===== src/rtl/wb_pipe_monitor.sv =====
// Purpose: passive checker for a pipelined Wishbone B4 bus; tracks outstanding requests and raises sticky rule flags.
// Latency: flags, first_err, outstanding and txn_cnt reflect a bus cycle on the following clk edge.
// Backpressure: none; observes cyc/stb/stall/ack only and drives nothing onto the bus.
//
// Ports:
//   clk, reset_n          bus clock, async active-low reset
//   cyc, stb, we          master control
//   stall, ack            slave handshake
//   adr, dat_m, dat_s     address, write data, read data (only inspected for X/Z)
//   clr                   sync clear of err_flags / first_err / txn_cnt
//   err                   OR of err_flags
//   err_flags[5:0]        {TIMEOUT, OVERFLOW, SPURIOUS, X_RSP, X_REQ, X_CTRL}
//   first_err             index of first flag raised since reset/clr, 7 = none
//   outstanding           accepted-but-unacked request count
//   txn_cnt               non-spurious ACKs seen, saturating
module wb_pipe_monitor #(
  parameter int ADR_W       = 16,
  parameter int DAT_W       = 16,
  parameter int MAX_OUTST   = 4,
  parameter int ACK_TIMEOUT = 16,
  parameter int CNT_W       = 16
) (
  input  logic                               clk,
  input  logic                               reset_n,
  input  logic                               cyc,
  input  logic                               stb,
  input  logic                               we,
  input  logic                               stall,
  input  logic                               ack,
  input  logic [ADR_W-1:0]                   adr,
  input  logic [DAT_W-1:0]                   dat_m,
  input  logic [DAT_W-1:0]                   dat_s,
  input  logic                               clr,
  output logic                               err,
  output logic [5:0]                         err_flags,
  output logic [2:0]                         first_err,
  output logic [$clog2(MAX_OUTST+1)-1:0]     outstanding,
  output logic [CNT_W-1:0]                   txn_cnt
);

  localparam int OW = $clog2(MAX_OUTST + 1);
  localparam int AW = $clog2(ACK_TIMEOUT + 1);
  localparam logic [OW-1:0] MAX_C  = OW'(MAX_OUTST);
  localparam logic [AW-1:0] TMO_C  = AW'(ACK_TIMEOUT);
  localparam logic [AW-1:0] TMO_M1 = AW'(ACK_TIMEOUT - 1);

  typedef enum logic [1:0] {IDLE, ACTIVE, WAIT} state_t;

  state_t               state, state_nxt;
  logic [AW-1:0]        age, age_nxt;
  logic [MAX_OUTST-1:0] we_q, we_nxt;   // WE of each outstanding request, bit 0 = oldest
  logic [OW-1:0]        out_nxt, wr_idx;
  logic                 issue, done, zl, spurious, real_done, overflow, push, pop;
  logic                 oldest_we, tmo, cyc_drop, x_rsp;
  logic                 x_ctrl, x_req, x_dat_s;
  logic [5:0]           new_flags, flags_nxt;
  logic [2:0]           first_nxt;
  logic [CNT_W-1:0]     cnt_nxt;

  // X/Z detection only has meaning in a 4-state simulator; hardware sees 0.
`ifdef SYNTHESIS
  assign x_ctrl  = 1'b0;
  assign x_req   = 1'b0;
  assign x_dat_s = 1'b0;
`else
  assign x_ctrl  = $isunknown(cyc) || (cyc && $isunknown({stb, stall, ack}));
  assign x_req   = cyc && stb && ($isunknown(adr) || $isunknown(we) || (we && $isunknown(dat_m)));
  assign x_dat_s = $isunknown(dat_s);
`endif

  always_comb begin
    issue     = cyc & stb & ~stall;
    done      = cyc & ack;
    // An ack in the same cycle as the first issue completes that request with zero latency.
    zl        = issue & done & (outstanding == '0);
    spurious  = done & ~issue & (outstanding == '0);
    real_done = done & ~spurious;
    pop       = done & (outstanding != '0);
    overflow  = issue & ~done & (outstanding == MAX_C);
    push      = issue & ~zl & ~overflow;
    oldest_we = zl ? we : we_q[0];
    x_rsp     = real_done & ~oldest_we & x_dat_s;
    tmo       = (state == WAIT) & cyc & ~done & (age == TMO_M1);
    cyc_drop  = (state == WAIT) & ~cyc;   // abandoned requests count as a timeout

    // WE FIFO: pop shifts toward bit 0, push lands behind the surviving entries.
    we_nxt = pop ? (we_q >> 1) : we_q;
    wr_idx = outstanding - OW'(pop);
    for (int i = 0; i < MAX_OUTST; i++) begin
      if (push && wr_idx == OW'(i)) we_nxt[i] = we;
    end
    if (!cyc) we_nxt = '0;

    out_nxt = cyc ? (outstanding + OW'(push) - OW'(pop)) : '0;

    if (!cyc)                 state_nxt = IDLE;
    else if (out_nxt != '0)   state_nxt = WAIT;
    else                      state_nxt = ACTIVE;

    // age restarts on entry to WAIT and on each ack; holds once the limit is hit
    // so the timeout fires once per stall episode.
    if (!cyc || done || state != WAIT) age_nxt = '0;
    else if (age == TMO_C)             age_nxt = age;
    else                               age_nxt = age + 1'b1;

    new_flags = {tmo | cyc_drop, overflow, spurious, x_rsp, x_req, x_ctrl};
    flags_nxt = (clr ? 6'd0 : err_flags) | new_flags;

    first_nxt = clr ? 3'd7 : first_err;
    if (first_nxt == 3'd7 && new_flags != 6'd0) begin
      for (int i = 5; i >= 0; i--) begin
        if (new_flags[i]) first_nxt = 3'(i);
      end
    end

    cnt_nxt = clr ? '0 : txn_cnt;
    if (real_done && cnt_nxt != '1) cnt_nxt = cnt_nxt + 1'b1;
  end

  always_ff @(posedge clk or negedge reset_n) begin
    if (!reset_n) begin
      state       <= IDLE;
      age         <= '0;
      we_q        <= '0;
      outstanding <= '0;
      err_flags   <= '0;
      first_err   <= 3'd7;
      txn_cnt     <= '0;
    end else begin
      state       <= state_nxt;
      age         <= age_nxt;
      we_q        <= we_nxt;
      outstanding <= out_nxt;
      err_flags   <= flags_nxt;
      first_err   <= first_nxt;
      txn_cnt     <= cnt_nxt;
    end
  end

  assign err = |err_flags;

endmodule

===== config.mk =====
export PLATFORM = asap7
export DESIGN_NAME = wb_pipe_monitor
export DESIGN_NICKNAME = d
export VERILOG_FILES = /design/src/rtl/wb_pipe_monitor.sv
export SDC_FILE = /design/constraint.sdc
export NUM_CORES = 1
export LEC_CHECK = 0
export BUFFER_PORTS_ARGS = -buffer_cell BUFx3_ASAP7_75t_R
export CORE_MARGIN = 2
export CORE_UTILIZATION = 45
export CORNER = BC
export CTS_BUF_LIST = BUFx16f_ASAP7_75t_R
export CTS_CLUSTER_SIZE = 8
export DETAILED_ROUTE_END_ITERATION = 16
export GPL_ROUTABILITY_DRIVEN = 0
export GPL_TIMING_DRIVEN = 1
export PLACE_DENSITY = 0.81
export SYNTH_ARGS = -nofsm -noshare
export SYNTH_HDL_FRONTEND = slang
export SYNTH_SLANG_ARGS = --single-unit
export TNS_END_PERCENT = 20

===== constraint.sdc =====
# times in ps, capacitances in fF
create_clock -name clk -period 184 [get_ports clk]
set_input_delay 9.2 -clock clk [delete_from_list [all_inputs] [get_ports clk]]
set_output_delay 9.2 -clock clk [all_outputs]
set_load 0.5 [all_outputs]

==> results.json, run 1 <==
{
  "status": "complete, but fails checks",
  "violations": "setup timing",
  "slowest_delay_ps": 42,
  "nNetsFinal": 354,
  "port_buffers": 32,
  "start_util_pct": 47.8,
  "clockBufferDepth": 2,
  "grt_max_degree": 29,
  "min_to": "state[0]$_DFF_PN0_",
  "hp-class": "primary input to flip-flop",
  "areaGrowthSynthToFinish_pct": 42.6,
  "dp_slack_ps": -15.2,
  "final_layout_size_suffix_gt1_share_pct": 43.6,
  "ys_seq_elements": 32,
  "ioPinCount": 85,
  "ant_nets": 0,
  "setup_viol": 14,
  "die-area_sq_um": 136,
  "crit_path_frequent_cell": "OR4x2",
  "r2r_slack_ps": -15,
  "grt_pass1_vias": 1889,
  "clk_latency_ps": 31,
  "die_w_microns": 11.6,
  "synthTopCellsByCount": "35 x INVx1, 32 x DFFASRHQNx1, 12 x NOR2x1",
  "rsz0062_at_grt": "yes",
  "synthCells": 186,
  "synthesis.area_sq_um": 26.3,
  "async_flop_share_pct": 100,
  "fin_tns_setup_ps": -116,
  "dieHeight_microns": 11.6,
  "rr_worst_depth": 5,
  "critPathSlowestCell": "DFFASRHQNx1",
  "grt_overflow": 0,
  "via_count": 2028,
  "p_leak_nw": 23.2,
  "core_area_sq_um": 55.1,
  "final.setup_skew_ps": 1.74,
  "seq_area_frac_synth_pct": 46.1,
  "synth.most_common_cell": "INVx1",
  "hp-start": "cyc",
  "ys_types": 32,
  "fmax_ghz": 5.02,
  "min_path_cells": 4,
  "root_buffer": "BUFx16f",
  "final_hold_viol_count": 0,
  "yosys.area.top_type": "DFFASRHQNx1",
  "clkTransAtPathRegs_ps": 7,
  "setup_slack_ps": -15.4,
  "worstPathRequired_ps": 200,
  "cp-end-kind": "flip-flop",
  "maxCapViolations": 0,
  "drtPass1Iterations": 2,
  "diodes": 0,
  "track_usage_pct": 5.01,
  "crit_arrival_ps": 215,
  "synth-main-ff-cell": "DFFASRHQNx1",
  "yosys-top-cells-area": "DFFASRHQNx1 46%, XNOR2x2 6.1%, INVx1 5.8%, NOR2x1 4.0%, OR4x1 3.5%",
  "clock-sinks": 32,
  "place.detailed.hpwl_microns": 423,
  "report.final.slew_viol_count": 0,
  "reg2reg_to": "txn_cnt[15]$_DFF_PN0_",
  "fin_crit_ps": 199,
  "ys.warnings.count": 1,
  "power_density_nw_per_um2": 22200,
  "yosys.area.top_type_share_pct": 46.1,
  "power_w": 0.000833,
  "drtIter0Drc": 34,
  "vias_per_cell": 5.76,
  "wire_per_inst_microns": 1.55,
  "htree_num_levels": 2,
  "fillCellCount": 280,
  "path_delay_family": "simple AND/OR/NAND/NOR gates",
  "vdd_ir_drop_max_mv": 7.69,
  "cts_tree": "done",
  "path_max_fanout": 5,
  "reg2reg_from": "txn_cnt[3]$_DFF_PN0_",
  "drc": 0,
  "crit_chain": "OR4x2 -> OR3x2 -> OR4x2 -> OR2x4 -> OAI22x1",
  "hold_ws_ps": 3.11,
  "cts_buffers": 5,
  "crit_type": "flip-flop to flip-flop",
  "worstSetupStartpointType": "flip-flop",
  "rows": 27,
  "cp-startpoint": "txn_cnt[3]$_DFF_PN0_",
  "tightest_slew_ps": 63.3,
  "slew_headroom_pct": 80.2,
  "routed_wl_microns": 547,
  "syn_area_per_cell_sq_um": 0.142,
  "timing.final.crit_share_pct": 108,
  "grt_pass1_wl_microns": 888,
  "crit_buf_inv": 0
}
[tightest hold or removal path, cell delays in order]
cell	delay, ps
BUFx3	12
INVx2	5
BUFx3	11
NOR3x1	7
[registers in the layout, summed over array words and instances (netlist names)]
signal and flops:
age 5, err_flags 3, first_err 3, outstanding 3
state 2, txn_cnt 16
[placed cells by master (no fill, tap or decap), drive strengths merged, types with 2 or more instances in the layout]
cell	count
OR3	10
AND3	7
OAI21	7
TIEHI	32
OA21	2
NAND2	3
TIELO	3
NOR3	2
NOR2	12
BUF	83
AO21	6
AND4	2
OR2	9
OAI22	2
OR4	13
OR5	3
AOI22	3
OA211	4
AND2	8
DFFASRHQN	32
INV	38
XNOR2	12
[cells by family after synthesis]
group | count (synthesis) | share of synthesized area, %
and+or+nand+nor | 70 | 25.5
buffers and inverters | 42 | 7.86
DFF | 32 | 46.1
AOI/OAI and AO/OA | 26 | 11.4
xor gates and xnor gates | 13 | 8.03
other | 2 | 0.332
adders and majority gates | 1 | 0.775
[how the worst max path moves through the flow]
stage / endpoint / slack, ps / depth (start not counted)
after detailed placement: txn_cnt[15]$_DFF_PN0_ / -15 / 5
after global placement: txn_cnt[15]$_DFF_PN0_ / -13 / 5
final: txn_cnt[15]$_DFF_PN0_ / -15 / 5
after floorplan: txn_cnt[15]$_DFF_PN0_ / -22 / 5
after CTS: txn_cnt[15]$_DFF_PN0_ / -15 / 5
after global routing: state[0]$_DFF_PN0_ / -19 / 7
[per-stage QoR]
| stage | instance area, sq um | util [%] | cells |
|---|---|---|---|
| global route | 37.6 | 68.1 | 352 |
| finish | 37.6 | 68.1 | 352 |
| floorplan | 27.8 | - | 219 |
| detailed placement | 35.0 | 63.5 | 336 |
| global placement | 35.0 | 63.5 | 336 |
| CTS | 37.3 | 67.7 | 351 |
[per-layer routing]
layer	routed length [microns]	vias to the layer above	track usage [%]	part of all wire, %
M5	16	0	1.30	2.9
M7	0	-	0	0
M3	270	140	10.1	49
M6	0	0	0	0
M4	66	23	2.49	12
M2	194	1073	10.4	35
M1	-	792	-	-
[cell type report]
class                      instances  area, sq um  share of cell area [%]
clock buffer                       5         1.60                    4.27
clock inverter                     3        0.175                   0.466
inverter                          35         1.55                    4.11
multi-input combinational        110         12.2                    32.5
sequential                        32         12.1                    32.3
tap                               54         1.57                    4.19
tie                               35         1.53                    4.08
timing repair buffer              78         6.78                    18.1
[where the power goes]
| group | internal, W | switching [W] |
|---|---|---|
| registers | 0.000206 | 0.0000182 |
| clock network | 0.000252 | 0.000117 |
| logic | 0.000136 | 0.000104 |
[timing repair]
action / 4_1_cts / 5_1_grt
hold endpoints to repair: 32 / 0
endpoints found under the setup margin: 15 / 16
hold buffers: 3 / 0
resized for setup: 0 / 2
setup buffers: 4 / 1
pin swaps: 9 / 6
Power figures use the tool's default switching activity.
==> run 2, diff against run 1 <==
==> config.mk (replaced) <==
export PLATFORM = asap7
export DESIGN_NAME = wb_pipe_monitor
export DESIGN_NICKNAME = d
export VERILOG_FILES = /design/src/rtl/wb_pipe_monitor.sv
export SDC_FILE = /design/constraint.sdc
export NUM_CORES = 1
export LEC_CHECK = 0
export CORE_MARGIN = 2
export CORE_UTILIZATION = 67
export CORNER = BC
export CTS_BUF_LIST = BUFx16f_ASAP7_75t_R
export CTS_CLUSTER_SIZE = 8
export DETAILED_ROUTE_END_ITERATION = 16
export DONT_BUFFER_PORTS = 1
export GPL_ROUTABILITY_DRIVEN = 0
export GPL_TIMING_DRIVEN = 1
export PLACE_DENSITY = 0.89
export SYNTH_ARGS = -nofsm -noshare
export SYNTH_HDL_FRONTEND = slang
export SYNTH_SLANG_ARGS = --single-unit
export TNS_END_PERCENT = 20
==> constraint.sdc (replaced) <==
# times in ps, capacitances in fF
create_clock -name clk -period 230 [get_ports clk]
set_input_delay 11.5 -clock clk [delete_from_list [all_inputs] [get_ports clk]]
set_output_delay 11.5 -clock clk [all_outputs]
set_load 0.5 [all_outputs]
==> results.json, run 2 (synthesized netlist as in run 1, its figures left out) <==
{
  "largest_reg_flops": 16,
  "nNetsFinal": 289,
  "dr.max_layer_used": "M5",
  "crit_type": "flip-flop to flip-flop",
  "worstSetupEndpoint": "txn_cnt[15]$_DFF_PN0_",
  "cts_tree": "done",
  "rr_worst_depth": 5,
  "hp-class": "primary input to flip-flop",
  "clockBufferDepth": 2,
  "core_area_sq_um": 36.9,
  "report.final.slew_viol_count": 0,
  "grt_overflow": 0,
  "fmax_ghz": 4.71,
  "areaGrowthSynthToFinish_pct": 18.9,
  "layout_common_cells": "35 x INVx1, 32 x DFFASRHQNx1, 32 x TIEHIx1",
  "final_hold_viol_count": 0,
  "setup_slack_ps": 17.7,
  "place.detailed.hpwl_microns": 379,
  "root_buffer": "BUFx16f",
  "tightest_slew_ps": 106,
  "routed_wl_microns": 535,
  "p_leak_nw": 16.0,
  "dr_wl_m4_microns": 75,
  "drc": 0,
  "worstSetupStartpointType": "flip-flop",
  "vias_per_cell": 6.78,
  "power_w": 0.000606,
  "maxCapViolations": 0,
  "cp-end-kind": "flip-flop",
  "status": "finished, final reports clean",
  "die_w_microns": 10.3,
  "die-area_sq_um": 105,
  "slew_headroom_pct": 66.9,
  "htree_num_levels": 2,
  "wire_per_inst_microns": 1.94,
  "clkTransAtPathRegs_ps": 8,
  "dieHeight_microns": 10.3,
  "fin_tns_setup_ps": 0,
  "rsz0062_at_grt": "no",
  "vdd_ir_drop_max_mv": 7.33,
  "ant_nets": 0,
  "final_layout_size_suffix_gt1_share_pct": 25.9,
  "crit_arrival_ps": 228,
  "power_density_nw_per_um2": 19300,
  "top_regs": "txn_cnt (16), age (5)",
  "ioPinCount": 85,
  "placed_cell_area_sq_um": 29.2,
  "clock-sinks": 32,
  "path_max_fanout": 5,
  "largest_register": "txn_cnt",
  "cp-startpoint": "txn_cnt[0]$_DFF_PN0_",
  "drtIter0Drc": 16,
  "grt_pass1_vias": 1665,
  "track_usage_pct": 6.08,
  "m3_wirelength_microns": 267,
  "cts_buffers": 5,
  "port_buffers": 0,
  "fin_crit_ps": 212,
  "final.setup_skew_ps": 1.95,
  "via_count": 1872,
  "reg2reg_to": "txn_cnt[15]$_DFF_PN0_",
  "rows": 22,
  "setup_viol": 0,
  "fin_area_sq_um": 31.3,
  "start_util_pct": 71.4,
  "grt_max_degree": 33,
  "drtPass1Iterations": 4,
  "reg2reg_from": "txn_cnt[0]$_DFF_PN0_",
  "diodes": 0,
  "clk_latency_ps": 31,
  "timing.final.crit_share_pct": 92.3,
  "worstPathRequired_ps": 246,
  "final_common_cell": "INVx1",
  "grt_pass1_wl_microns": 843,
  "wl_m2_microns": 170,
  "dp_slack_ps": 21.5,
  "r2r_slack_ps": 18
}
==> run 2: layer usage <==
layer,up-vias,GRT usage [%]
M6,0,0
M2,1024,12.3
M7,-,0
M5,0,2.21
M1,661,-
M3,162,12.1
M4,25,3.16
==> run 2: how the worst min path moves through the flow <==
stage | start | to | slack (ps) | cells after the start
2_1_floorplan | reset_n | first_err[0]$_DFF_PN1_ | -14 | 0
3_3_place_gp | reset_n | age[2]$_DFFE_PN0P_ | -4 | 0
3_5_place_dp | reset_n | age[2]$_DFFE_PN0P_ | -4 | 0
4_1_cts | reset_n | age[2]$_DFFE_PN0P_ | 0.09 | 1
5_1_grt | clr | txn_cnt[3]$_DFF_PN0_ | 1 | 2
6_report | clr | txn_cnt[3]$_DFF_PN0_ | 1 | 2
==> run 2: area by class of cell <==
cell class,count,area [sq um]
well taps,44,1.28
flip-flops and latches,32,12.1
repair buffers,13,1.06
clock inverters,2,0.117
multi-input cells,110,12.0
clock buffers,5,1.60
fillers,159,5.58
tie cells,35,1.53
inverters,35,1.53
==> run 2: through the flow <==
step | hold WS, ps | cells | utilization, %
3_3_place_gp | -4.38 | 264 | 79.2
6_report | 1.37 | 276 | 84.9
3_5_place_dp | -4.29 | 264 | 79.2
2_1_floorplan | -14.3 | 219 | -
5_1_grt | 1.06 | 276 | 84.9
4_1_cts | 0.0891 | 275 | 84.7
==> run 2: critical path, cell delays in order (launching register included) <==
cell and delay, ps:
DFFASRHQNx1 49, OR5x1 37, OR3x2 31, OR4x2 40, OR2x4 28, OAI22x1 10
==> run 2: report_power, final <==
part	switching (W)	total (W)	internal (W)
Clock	0.0000936	0.000294	0.000200
Sequential	0.0000174	0.000182	0.000164
Combinational	0.0000684	0.000130	0.0000616
==> run 2: timing repair <==
item / 4_1_cts / 5_1_grt
hold buffers: 4 / 1
setup buffers: 0 / 0
resized for setup: 0 / 0
setup endpoints to repair: 0 / 0
endpoints found under the hold margin: 53 / 1
==> run 3, diff against run 2 <==
--- a/config.mk
+++ b/config.mk
@@ -13,7 +13,7 @@
 export DETAILED_ROUTE_END_ITERATION = 16
 export DONT_BUFFER_PORTS = 1
 export GPL_ROUTABILITY_DRIVEN = 0
-export GPL_TIMING_DRIVEN = 1
+export GPL_TIMING_DRIVEN = 0
 export PLACE_DENSITY = 0.89
 export SYNTH_ARGS = -nofsm -noshare
 export SYNTH_HDL_FRONTEND = slang
==> results.json, run 3 (synthesized netlist as in run 1, its figures left out) <==
{
  "status": "complete, but fails checks",
  "violations": "hold timing",
  "path_max_fanout": 5,
  "place.detailed.hpwl_microns": 392,
  "largest_reg_flops": 16,
  "top_regs": "txn_cnt (16), age (5)",
  "track_usage_pct": 5.85,
  "rsz0062_at_grt": "no",
  "drc": 0,
  "crit_arrival_ps": 239,
  "final.setup_skew_ps": 2.30,
  "power_density_nw_per_um2": 19500,
  "clock-sinks": 32,
  "timing.final.crit_share_pct": 96.6,
  "cp-end-kind": "flip-flop",
  "layout_common_cells": "35 x INVx1, 32 x DFFASRHQNx1, 32 x TIEHIx1",
  "hp-class": "primary input to asynchronous set/reset pin",
  "final_layout_size_suffix_gt1_share_pct": 25.5,
  "die-area_sq_um": 105,
  "ant_nets": 0,
  "grt_overflow": 0,
  "routed_wl_microns": 513,
  "r2r_slack_ps": 8,
  "areaGrowthSynthToFinish_pct": 18.2,
  "grt_pass1_wl_microns": 818,
  "hold_ws_ps": -0.660,
  "clk_latency_ps": 31,
  "final_common_cell": "INVx1",
  "slew_headroom_pct": 68.9,
  "port_buffers": 0,
  "rows": 22,
  "worstPathRequired_ps": 246,
  "final_cells": 275,
  "fin_crit_ps": 222,
  "core_area_sq_um": 36.9,
  "largest_register": "txn_cnt",
  "maxCapViolations": 0,
  "dieHeight_microns": 10.3,
  "worstSetupStartpointType": "flip-flop",
  "dpl.cell_count": 263,
  "p_leak_nw": 15.2,
  "fmax_ghz": 4.50,
  "report.final.slew_viol_count": 0,
  "cts_tree": "done",
  "fillCellCount": 165,
  "root_buffer": "BUFx16f",
  "via_count": 1806,
  "tightest_slew_ps": 99.6,
  "vias_per_cell": 6.57,
  "clockBufferDepth": 2,
  "rr_worst_depth": 5,
  "cts_buffers": 5,
  "crit_type": "flip-flop to flip-flop",
  "reg2reg_from": "txn_cnt[5]$_DFF_PN0_",
  "reg2reg_to": "txn_cnt[13]$_DFF_PN0_",
  "final_hold_viol_count": 7,
  "grt_pass1_vias": 1665,
  "postCtsSetupBuffers": 0,
  "fin_util_pct": 84.4,
  "diodes": 0,
  "cp-startpoint": "txn_cnt[5]$_DFF_PN0_",
  "drtIter0Drc": 30,
  "setup_viol": 0,
  "drtPass1Iterations": 3,
  "grt_max_degree": 33,
  "power_w": 0.000607,
  "die_w_microns": 10.3,
  "fin_tns_setup_ps": 0,
  "start_util_pct": 71.4,
  "vdd_ir_drop_max_mv": 9.43,
  "htree_num_levels": 2,
  "ioPinCount": 85,
  "wire_per_inst_microns": 1.87,
  "nNetsFinal": 287,
  "clkTransAtPathRegs_ps": 7
}
## run 3: cell types whose count changed in the layout (fill, tap and decap cells not counted), sizes merged
cell	before	now
BUF	18	16
INV	37	38
## run 3: routing by layer
layer  vias to the layer above  wire [microns]  GRT usage, %
M7                           -               0             0
M6                           0               0             0
M3                         158             259          11.6
M2                         967             171          12.5
M1                         658               -             -
M4                          23              61          2.53
M5                           0              20          1.91
## run 3: worst max-delay path by stage
stage,to,cells past startpoint
4_1_cts,txn_cnt[13]$_DFF_PN0_,5
2_1_floorplan,txn_cnt[15]$_DFF_PN0_,5
5_1_grt,txn_cnt[13]$_DFF_PN0_,5
3_5_place_dp,txn_cnt[13]$_DFF_PN0_,5
6_report,txn_cnt[13]$_DFF_PN0_,5
3_3_place_gp,txn_cnt[15]$_DFF_PN0_,5
## run 3: layout make-up
class	instances	area, sq um	share of cell area [%]
Sequential cell	32	12.1	39.0
Multi-Input combinational cell	110	12.0	38.7
Clock buffer	5	1.60	5.15
Inverter	35	1.53	4.92
Tie cell	35	1.53	4.92
Tap cell	44	1.28	4.12
Buffer	7	0.539	1.73
Timing Repair Buffer	4	0.292	0.937
Clock inverter	3	0.175	0.562
## run 3: report_power, final
part | internal (W) | switching, W | total [W] | leakage, nW
Sequential | 0.000165 | 0.0000186 | 0.000183 | 3.33
Combinational | 0.0000628 | 0.0000666 | 0.000129 | 10.2
Clock | 0.000201 | 0.0000934 | 0.000295 | 1.73
## run 3: worst max-delay path: stages (launching register included)
cell         delay, ps
DFFASRHQNx1         52
OR5x1               43
OR3x2               31
OR4x2               40
OR3x2               30
XNOR2x1             10
## run 3: what timing repair did
item | CTS | global route
gates resized for setup | 0 | 0
hold endpoints to repair | 34 | 1
hold buffers | 3 | 1
## run 3: through the flow
step / cell area (sq um) / setup WS, ps
after floorplan: 27.8 / 21.3
after global placement: 29.1 / 13.9
after detailed placement: 29.1 / 12.1
after CTS: 31.1 / 9.62
after global routing: 31.1 / 4.94
final: 31.1 / 7.79
